### config.mk
export PLATFORM = asap7
export DESIGN_NAME = mem_access_unit
export DESIGN_NICKNAME = d
export VERILOG_FILES = /design/src/rtl/mem_access_unit.sv
export SDC_FILE = /design/constraint.sdc
export NUM_CORES = 1
export LEC_CHECK = 0
export BUFFER_PORTS_ARGS = -buffer_cell BUFx3_ASAP7_75t_R
export CAP_MARGIN = 0
export CORE_MARGIN = 1
export CORE_UTILIZATION = 49
export CORNER = TC
export CTS_BUF_LIST = BUFx4_ASAP7_75t_R
export DETAILED_ROUTE_END_ITERATION = 8
export PLACE_DENSITY_LB_ADDON = 0.12
export SYNTH_ARGS = -nofsm -noshare
export SYNTH_HDL_FRONTEND = slang
export SYNTH_SLANG_ARGS = --single-unit
### constraint.sdc
# times in ps, capacitances in fF
create_clock -name clk_i -period 550 [get_ports clk_i]
set_clock_uncertainty 15 [all_clocks]
set_input_delay 110 -clock clk_i [delete_from_list [all_inputs] [get_ports clk_i]]
set_output_delay 110 -clock clk_i [all_outputs]
set_load 2 [all_outputs]
### src/rtl/mem_access_unit.sv
// -----------------------------------------------------------------------------
// mem_access_unit
// Data-side memory access stage. Takes one load/store request at a time,
// runs it over a req/gnt/rvalid memory port and returns extended load data.
//
// Ports:
//   clk_i, rst_i            clock, asynchronous active-high reset
//   req_valid_i/ready_o     request handshake (ready only in IDLE)
//   req_we_i, req_funct3_i  store flag and RV32I size/sign code
//   req_addr_i, req_wdata_i byte address and store data
//   resp_valid_o            one-cycle completion pulse
//   resp_rdata_o/err_o      extended load data / error flag, held until next
//   busy_o                  access outstanding (state != IDLE)
//   mem_*                   memory port: request, byte enables, word address,
//                           lane-positioned write data, grant, rvalid, rdata
// -----------------------------------------------------------------------------
module mem_access_unit #(
  parameter int TIMEOUT_CYCLES = 255
) (
  input  logic        clk_i,
  input  logic        rst_i,
  input  logic        req_valid_i,
  output logic        req_ready_o,
  input  logic        req_we_i,
  input  logic [2:0]  req_funct3_i,
  input  logic [31:0] req_addr_i,
  input  logic [31:0] req_wdata_i,
  output logic        resp_valid_o,
  output logic [31:0] resp_rdata_o,
  output logic        resp_err_o,
  output logic        busy_o,
  output logic        mem_req_o,
  input  logic        mem_gnt_i,
  output logic        mem_we_o,
  output logic [3:0]  mem_be_o,
  output logic [31:0] mem_addr_o,
  output logic [31:0] mem_wdata_o,
  input  logic        mem_rvalid_i,
  input  logic [31:0] mem_rdata_i
);

  typedef enum logic [1:0] {
    ST_IDLE = 2'd0,
    ST_REQ  = 2'd1,
    ST_WAIT = 2'd2,
    ST_RESP = 2'd3
  } state_t;

  // Last counted REQ cycle without grant; reaching it ends the request.
  localparam logic [15:0] TMO_LAST_C = 16'(TIMEOUT_CYCLES - 1);

  state_t      state_r, state_nxt_s;
  logic        we_r;
  logic [2:0]  funct3_r;
  logic [1:0]  addr_lo_r;
  logic [31:0] mem_addr_r;
  logic [3:0]  mem_be_r;
  logic [31:0] mem_wdata_r;
  logic [15:0] tmo_cnt_r, tmo_cnt_nxt_s;
  logic [31:0] rdata_r;
  logic        err_r;
  logic        accept_s;
  logic        capture_s;
  logic        capture_err_s;
  logic        req_ok_s;

  // funct3 legality: stores allow only SB/SH/SW, loads add LBU/LHU.
  function automatic logic f_legal(input logic we, input logic [2:0] f3);
    logic ok;
    case (f3)
      3'b000, 3'b001, 3'b010: ok = 1'b1;
      3'b100, 3'b101:         ok = ~we;
      default:                ok = 1'b0;
    endcase
    return ok;
  endfunction

  // Natural alignment check by access size (funct3[1:0]).
  function automatic logic f_aligned(input logic [1:0] size, input logic [1:0] a);
    logic ok;
    case (size)
      2'b00:   ok = 1'b1;
      2'b01:   ok = ~a[0];
      2'b10:   ok = (a == 2'b00);
      default: ok = 1'b0;
    endcase
    return ok;
  endfunction

  function automatic logic [3:0] f_be(input logic [1:0] size, input logic [1:0] a);
    logic [3:0] be;
    case (size)
      2'b00:   be = 4'b0001 << a;
      2'b01:   be = 4'b0011 << a;
      2'b10:   be = 4'b1111;
      default: be = 4'b0000;
    endcase
    return be;
  endfunction

  // Replicate narrow store data so the enabled lane always carries it.
  function automatic logic [31:0] f_wdata(input logic [1:0] size, input logic [31:0] d);
    logic [31:0] w;
    case (size)
      2'b00:   w = {4{d[7:0]}};
      2'b01:   w = {2{d[15:0]}};
      2'b10:   w = d;
      default: w = 32'd0;
    endcase
    return w;
  endfunction

  function automatic logic [31:0] f_extract(input logic [2:0] f3, input logic [1:0] a,
                                            input logic [31:0] word);
    logic [7:0]  b;
    logic [15:0] h;
    logic [31:0] r;
    case (a)
      2'b00:   b = word[7:0];
      2'b01:   b = word[15:8];
      2'b10:   b = word[23:16];
      2'b11:   b = word[31:24];
      default: b = 8'd0;
    endcase
    h = a[1] ? word[31:16] : word[15:0];
    case (f3)
      3'b000:  r = {{24{b[7]}}, b};
      3'b001:  r = {{16{h[15]}}, h};
      3'b010:  r = word;
      3'b100:  r = {24'd0, b};
      3'b101:  r = {16'd0, h};
      default: r = 32'd0;
    endcase
    return r;
  endfunction

  assign req_ok_s = f_legal(req_we_i, req_funct3_i) &&
                    f_aligned(req_funct3_i[1:0], req_addr_i[1:0]);

  // Next-state, timeout counter and capture decisions.
  always_comb begin
    state_nxt_s   = state_r;
    tmo_cnt_nxt_s = tmo_cnt_r;
    accept_s      = 1'b0;
    capture_s     = 1'b0;
    capture_err_s = 1'b0;
    case (state_r)
      ST_IDLE: begin
        if (req_valid_i) begin
          accept_s      = 1'b1;
          tmo_cnt_nxt_s = 16'd0;
          if (req_ok_s) begin
            state_nxt_s = ST_REQ;
          end else begin
            state_nxt_s   = ST_RESP;
            capture_s     = 1'b1;
            capture_err_s = 1'b1;
          end
        end else begin
          state_nxt_s = ST_IDLE;
        end
      end
      ST_REQ: begin
        // Grant is checked first so it wins in the final counted cycle.
        if (mem_gnt_i) begin
          state_nxt_s   = ST_WAIT;
          tmo_cnt_nxt_s = 16'd0;
        end else if (tmo_cnt_r == TMO_LAST_C) begin
          state_nxt_s   = ST_RESP;
          tmo_cnt_nxt_s = 16'd0;
          capture_s     = 1'b1;
          capture_err_s = 1'b1;
        end else begin
          tmo_cnt_nxt_s = tmo_cnt_r + 16'd1;
        end
      end
      ST_WAIT: begin
        if (mem_rvalid_i) begin
          state_nxt_s = ST_RESP;
          capture_s   = 1'b1;
        end else begin
          state_nxt_s = ST_WAIT;
        end
      end
      ST_RESP: begin
        state_nxt_s = ST_IDLE;
      end
      default: begin
        state_nxt_s = ST_IDLE;
      end
    endcase
  end

  // State and timeout counter registers.
  always_ff @(posedge clk_i or posedge rst_i) begin
    if (rst_i) begin
      state_r   <= ST_IDLE;
      tmo_cnt_r <= 16'd0;
    end else begin
      state_r   <= state_nxt_s;
      tmo_cnt_r <= tmo_cnt_nxt_s;
    end
  end

  // Request latch: memory-port fields are formed once at accept and then held.
  always_ff @(posedge clk_i or posedge rst_i) begin
    if (rst_i) begin
      we_r        <= 1'b0;
      funct3_r    <= 3'd0;
      addr_lo_r   <= 2'd0;
      mem_addr_r  <= 32'd0;
      mem_be_r    <= 4'd0;
      mem_wdata_r <= 32'd0;
    end else if (accept_s) begin
      we_r        <= req_we_i;
      funct3_r    <= req_funct3_i;
      addr_lo_r   <= req_addr_i[1:0];
      mem_addr_r  <= {req_addr_i[31:2], 2'b00};
      mem_be_r    <= f_be(req_funct3_i[1:0], req_addr_i[1:0]);
      mem_wdata_r <= f_wdata(req_funct3_i[1:0], req_wdata_i);
    end else begin
      we_r        <= we_r;
      funct3_r    <= funct3_r;
      addr_lo_r   <= addr_lo_r;
      mem_addr_r  <= mem_addr_r;
      mem_be_r    <= mem_be_r;
      mem_wdata_r <= mem_wdata_r;
    end
  end

  // Response data/error: updated only on entry to RESP, held otherwise.
  always_ff @(posedge clk_i or posedge rst_i) begin
    if (rst_i) begin
      rdata_r <= 32'd0;
      err_r   <= 1'b0;
    end else if (capture_s) begin
      err_r   <= capture_err_s;
      rdata_r <= (capture_err_s || we_r) ? 32'd0 :
                 f_extract(funct3_r, addr_lo_r, mem_rdata_i);
    end else begin
      rdata_r <= rdata_r;
      err_r   <= err_r;
    end
  end

  assign req_ready_o  = (state_r == ST_IDLE);
  assign busy_o       = (state_r != ST_IDLE);
  assign mem_req_o    = (state_r == ST_REQ);
  assign resp_valid_o = (state_r == ST_RESP);
  assign resp_rdata_o = rdata_r;
  assign resp_err_o   = err_r;
  assign mem_we_o     = we_r;
  assign mem_be_o     = mem_be_r;
  assign mem_addr_o   = mem_addr_r;
  assign mem_wdata_o  = mem_wdata_r;

endmodule
==> impl_results.md, run 1 <==
- Status: finished clean
- ANT nets after route: 0
- Vias per inst: ~7.2
- Vias in the first global route: 7,065
- Ant. Diodes: 0
- Pwr/cell area: 11,100 nW/um^2
- Setup tns final: 0 ps
- Grt total ovfl: 0
- Avg WL per Cell: 2.11 um
- Area of the multi-input gates: 38.2 sq um
- Unrepaired setup endpoints after global routing: false
- CP Data Arrival Time: 415 ps
- Routed wire length: roughly 2.3 mm
- Gpl congestion: about 0.57
- Yosys reg bits: approximately 120
- Register area share after synthesis: 0.497
- Ports: approximately 210
- Worst Hold Class: in -> reg
- Max-cap viol count: 0
- CTS tree: built
- Die H: 15.8 um
- Largest net degree at the start of global routing: 72
- Crit share post-route: 0.683
- Share of post-route cells with drive strength above 1: 0.406
- Routed via count: roughly 7,700
- Yosys warns: 1
- Maximum clock rate: around 2700 MHz
- Final Hold Viols: 0
- Post-CTS Hold Fix Bufs: 0
- Tot Pwr: ~1300 uW
- Post-cts resize count: 0
- Pleak: 0.0859 uW
- Setup CP Type: reg -> reg
- Post-CTS setup buffer count: 0
- Starting Density: 0.505
- Deepest level of the CTS H-tree: 4
- First drt pass iteration count: 5
- Clock sink count: roughly 120
- Max-slew headroom: 0.214
- Port-buffer cells: approximately 210
- Maximum VDD drop: 2.66 mV
- Nets: 1,065
- Synth unique cells: 30
- Final setup fails: 0
- Worst-skew pair later-pin latency: 74 ps
- Fin. max-slew vios: 0
- Clock transition at path regs: about 22 ps
- Crit end category: flip-flop
- Area growth, synth to finish: 27.9%
- Root buffer selected by CTS: BUFx4
- Final Critical Period: 376 ps
- Post-route DRC violation count: 0
- Hpwl dp: 1.71 mm
- Mapped Area: around 94 sq um
- Avg Cell Area, Syn: 0.144 sq um
- Crit path required time: 589 ps
- Total CTS buffers: 17
- Area of the core: 186 sq um
- Maximum clock insertion buffer count: 2
- Tot GR Track Use: 0.109
- Reg area: 46.6 sq um
- Die width: 15.8 um
- Fill cells: slightly above 1,000
- Worst Path Max Fanout: 17
- DR iter-0 viols: 281
- Type of origin of the critical path: flip-flop
- Num rows: 50
- Actual slew at the worst max-slew pin: 252 ps
- Post-synthesis cell count: 651
- First-pass GRT wire length: 3.50 mm
- Die area: 251 sq um
## state kept, by name, summed over array words and instances (netlist names)
signal / flops
state_r: 2
mem_we_o: 1
resp_err_o: 1
resp_rdata_o: 32
mem_addr_o: 30
addr_lo_r: 2
mem_wdata_o: 32
tmo_cnt_r: 16
funct3_r: 3
mem_be_o: 4
## per-layer routing
| metal | wire, um | GRT usage | share of wire |
|---|---|---|---|
| M7 | 0 | 0 | 0 |
| M6 | 0 | 0 | 0 |
| M5 | 132 | 0.0425 | 0.059 |
| M4 | 303 | 0.0458 | 0.13 |
| M3 | 1080 | 0.211 | 0.48 |
| M2 | 739 | 0.239 | 0.33 |
## placed cells by master, fill, tap and decap left out, types with 10 or more instances in the layout
master       instances
AO21x1              51
AND2x2              25
OA21x2              82
DFFASRHQNx1        123
AO22x1              10
AO221x1             50
INVx1              123
BUFx4               20
OR3x1               11
BUFx3              209
AO32x1              36
OR2x2               36
TIEHIx1            123
OAI21x1             11
## where the power goes
part | internal [uW] | total, uW | switching (uW)
Combinational | 368 | 706 | 338
Sequential | 397 | 456 | 59.5
Clock | 70.4 | 164 | 93.9
Total | 835 | 1330 | 491
## critical path, stage by stage, from the launching register on
cell and delay [ps]:
DFFASRHQNx1 89, INVx1 62, AO211x2 50, AND4x1 73
AO221x1 39, AO32x1 25
## worst paths after layout
check,from,endpoint,slack [ps],cells after the start
min in group asynchronous,rst_i,tmo_cnt_r[0],47,2
max,addr_lo_r[1],resp_rdata_o[18],174,5
min,req_addr_i[22],mem_addr_o[22],40,2
max in group asynchronous,rst_i,mem_be_o[3],333,3
max reg2reg,addr_lo_r[1],resp_rdata_o[18],174,5
min reg2reg,resp_err_o,resp_err_o,41,1
## per-stage QoR
stage,util,hold WS [ps],setup slack [ps],std cells,area [sq um]
final,0.645,39.7,174,1071,120
after floorplan,-,39.8,94.6,774,99.2
after global placement,0.631,42.3,189,1041,117
after CTS,0.645,37.5,178,1071,120
after global routing,0.645,32.7,164,1071,120
after detailed placement,0.631,41.7,179,1041,117
## Yosys cell counts, drive strengths merged
| master | number | area, sq um |
|---|---|---|
| OR5 | 3 | 0.350 |
| OR3 | 11 | 0.962 |
| NOR2 | 5 | 0.437 |
| NAND2 | 9 | 0.787 |
| AO21 | 51 | 4.46 |
| TIEHI | 1 | 0.0437 |
| OA211 | 5 | 0.583 |
| OAI21 | 11 | 1.28 |
| AND2 | 26 | 2.33 |
| AOI211 | 1 | 0.175 |
| NOR3 | 1 | 0.160 |
| AND5 | 1 | 0.117 |
| AOI21 | 3 | 0.350 |
| OR4 | 3 | 0.306 |
| INV | 124 | 5.42 |
| BUF | 44 | 3.46 |
| AO32 | 36 | 4.20 |
| DFFASRHQN | 123 | 46.6 |
| AO211 | 2 | 0.467 |
| OA21 | 82 | 8.37 |
| AO221 | 50 | 7.29 |
| TIELO | 1 | 0.0437 |
| AND3 | 8 | 0.714 |
| OR2 | 36 | 3.15 |
| AND4 | 4 | 0.408 |
| AO22 | 10 | 1.31 |
## kinds of logic (layout without fill, tap and decap cells)
family	after synthesis	in the layout	synth area share
flops	123	123	0.497
buf+inv	168	365	0.0947
compound gates	251	251	0.304
simple gates	107	107	0.104
other cells	2	125	0.000933
## area by class of cell
class | count | area share
multi-input combinational | 358 | 0.319
inverter | 124 | 0.0454
clock buffer | 20 | 0.0170
sequential | 123 | 0.389
tap | 100 | 0.0243
clock inverter | 10 | 0.00571
tie | 125 | 0.0456
timing repair buffer | 211 | 0.155
(Power assumes the default switching activity.)
==> inputs of run 2 (changes only) <==
--- a/config.mk
+++ b/config.mk
@@ -5,6 +5,7 @@
 export SDC_FILE = /design/constraint.sdc
 export NUM_CORES = 1
 export LEC_CHECK = 0
+export ABC_AREA = 1
 export BUFFER_PORTS_ARGS = -buffer_cell BUFx3_ASAP7_75t_R
 export CAP_MARGIN = 0
 export CORE_MARGIN = 1
==> constraint.sdc (replaced) <==
# times in ps, capacitances in fF
create_clock -name clk_i -period 370 [get_ports clk_i]
set_clock_uncertainty 15 [all_clocks]
set_input_delay 74 -clock clk_i [delete_from_list [all_inputs] [get_ports clk_i]]
set_output_delay 74 -clock clk_i [all_outputs]
set_load 2 [all_outputs]
==> run 2 against run 1 <==
Via count barely moved. Count of clock-buffer cells in the layout shrank 2. Clock power grew 63%. Register-to-register slack worse by 140 ps. Hold slack worse by 33 ps. Core utilization increased by 2.2 points. Die area rose by 6.8%. Critical path type unchanged. Critical endpoint is now mem_wdata_o[21]. Largest power group unchanged. Highest routed layer unchanged.
==> impl_results.md, run 2 <==
- Share of post-route cells with drive strength above 1: 0.350 (-0.0555)
- Worst Path Max Fanout: 56 (+39)
- CP Data Arrival Time: 390 ps (-25 ps)
- Ant. Diodes: 0 (unchanged)
- Worst Hold Class: in -> reg
- Crit share post-route: 0.913 (+0.230)
- R2r setup slk: 32 ps (-142 ps)
- Yosys reg bits: 123 (unchanged)
- Area growth, synth to finish: 32.5%
- Clock sink count: 123 (unchanged)
- Vias in the first global route: 7,230 (+2.3%)
- Grt total ovfl: 0 (unchanged)
- Total CTS buffers: 17 (unchanged)
- Final setup fails: 0 (unchanged)
- Leading cell type in the layout, fill and taps excluded: BUFx3
- Post-cts resize count: 0 (unchanged)
- Gpl congestion: 0.562 (-1.8%)
- Area of the core: 201 sq um (+8.1%)
- Filler-free cell count of the finished design: 1,229 (+15%)
- Post-CTS Hold Fix Bufs: 38 (+38)
- Pwr/cell area: 14,600 nW/um^2 (+32%)
- Die area: 268 sq um (+6.8%)
- Crit end category: flip-flop
- Actual slew at the worst max-slew pin: 124 ps (-128 ps)
- Status: finished clean
- CTS tree: built
- Avg Cell Area, Syn: 0.140 sq um (-3.2%)
- Most instantiated cells after synthesis: 138 x INVx1, 123 x DFFASRHQNx1, 69 x NOR2x1
- Max-cap viol count: 0 (unchanged)
- Final WS setup: 32.3 ps (-142 ps)
- First-pass GRT wire length: 3.57 mm (+1.7%)
- Port-buffer cells: 208 (unchanged)
- DR WL M3: 1.04 mm (-3.9%)
- Post-synthesis cell count: 725 (+11%)
- Setup tns final: 0 ps (unchanged)
- Routed via count: 7,707 (+0.078%)
- Yosys warns: 1 (unchanged)
- Root buffer selected by CTS: BUFx4
- M4 wire length: 244 um (-19%)
- ANT nets after route: 0 (unchanged)
- Tot GR Track Use: 0.104 (-0.00503)
- Deepest level of the CTS H-tree: 4 (unchanged)
- Pleak: 0.0970 uW (+13%)
- Ports: 211 (unchanged)
- Prevailing post-synth register cell: DFFASRHQNx1
- M2 WL: 846 um (+14%)
- Die H: 16.4 um (+3.4%)
- DR iter-0 viols: 163 (-42%)
- Largest net degree at the start of global routing: 60 (-17%)
- Top-area cell type share of the netlist area: 0.461 (-0.0360)
- Synth unique cells: 29 (-3.3%)
- Clock transition at path regs: 24 ps (+2 ps)
- Commonest non-fill, non-tap cells in the layout: 220 x BUFx3, 137 x INVx1, 123 x DFFASRHQNx1, 123 x TIEHIx1, 69 x NOR2x1
- Avg WL per Cell: 1.84 um (-13%)
- Synth top area cells: DFFASRHQNx1 46%, OAI21x1 6.5%, INVx1 6.0%, NOR2x1 6.0%, AO21x1 5.1%
- First drt pass iteration count: 3 (-2)
- Mapped Area: 101 sq um (+7.8%)
- Vias per inst: 6.27 (-13%)
- Synth async-reset ratio: 1.00 (unchanged)
- Max-slew headroom: 0.613 (+0.399)
- Nets: 1,217 (+14%)
- Routed wire length: 2.26 mm (about the same)
- Fill cells: 1,150 (+13%)
- Maximum clock rate: 2960 MHz (+11%)
- Post-CTS setup buffer count: 0 (unchanged)
- Post-route DRC violation count: 0 (unchanged)
- Setup CP Type: reg -> reg
- Placed Cells incl. Taps: 1,141 (+9.6%)
- Most common cell in the netlist: INVx1
- Maximum VDD drop: 3.76 mV (+41%)
- Worst-skew pair later-pin latency: 75 ps (about the same)
- Biggest area consumer among synthesized cells: DFFASRHQNx1
- Die width: 16.4 um (+3.4%)
- Num rows: 52 (+4.0%)
- Top Layer Used: M5
- Fin. max-slew vios: 0 (unchanged)
- Final Hold Viols: 0 (unchanged)
- Final Critical Period: 338 ps (-38.1 ps)
- Type of origin of the critical path: flip-flop
- Maximum clock insertion buffer count: 2 (unchanged)
- Starting Density: 0.503 (-0.00122)
- Hpwl dp: 1.71 mm (+0.16%)
- Unrepaired setup endpoints after global routing: false
- Crit path required time: 422 ps (-167 ps)
- Register area share after synthesis: 0.461 (-0.0360)
- Pre-CTS WS: 49.1 ps (-130 ps)
[run 2: cells by family after synthesis]
| kind of cell | Yosys count | synth area share |
|---|---|---|
| other | 2 | 0.000865 |
| xor gates and xnor gates | 7 | 0.0111 |
| AOI/OAI and AO/OA | 208 | 0.234 |
| DFF | 123 | 0.461 |
| and+or+nand+nor | 205 | 0.201 |
| buffers and inverters | 180 | 0.0923 |
[run 2: layout make-up]
class	instances	area (sq um)	area share
tie	125	5.47	0.0408
multi-input combinational	420	45.1	0.336
tap	104	3.03	0.0226
clock buffer	18	1.84	0.0137
clock inverter	14	1.40	0.0104
inverter	143	6.36	0.0474
timing repair buffer	282	24.2	0.181
sequential	123	46.6	0.348
[run 2: worst paths after layout]
| check | startpoint | end | cells past startpoint |
|---|---|---|---|
| min in group asynchronous | rst_i | mem_addr_o[16] | 3 |
| hold reg to reg | resp_rdata_o[3] | resp_rdata_o[3] | 1 |
| max in group asynchronous | rst_i | tmo_cnt_r[6] | 4 |
| setup / recovery | state_r[1] | mem_wdata_o[21] | 5 |
| hold / removal | req_funct3_i[2] | funct3_r[2] | 2 |
| setup reg to reg | state_r[1] | mem_wdata_o[21] | 5 |
[run 2: layer usage]
layer / GRT usage / vias to the layer above
M7: 0 / -
M5: 0.0395 / 0
M3: 0.194 / 483
M1: - / 2962
M6: 0 / 0
M2: 0.241 / 4137
M4: 0.0410 / 125
[run 2: critical path: stages (launching register included)]
cell	delay [ps]
DFFASRHQNx1	79
AND3x1	41
BUFx6f	38
BUFx6f	55
NOR2x1	24
AO21x1	25
[run 2: stage by stage]
| stage | instance area, sq um | util | power (uW) | hold WS (ps) |
|---|---|---|---|---|
| global route | 134 | 0.667 | 2040 | 0.399 |
| floorplan | 107 | - | 1380 | 39.8 |
| CTS | 133 | 0.661 | 1960 | 0.0546 |
| detailed placement | 127 | 0.631 | 1690 | 41.5 |
| finish | 134 | 0.667 | 1960 | 6.33 |
| global placement | 127 | 0.631 | 1690 | 41.1 |
[run 2: power breakdown]
part / total (uW) / switching, uW / internal (uW)
clock: 267 / 163 / 105
combinational: 1020 / 539 / 478
sequential: 675 / 114 / 561
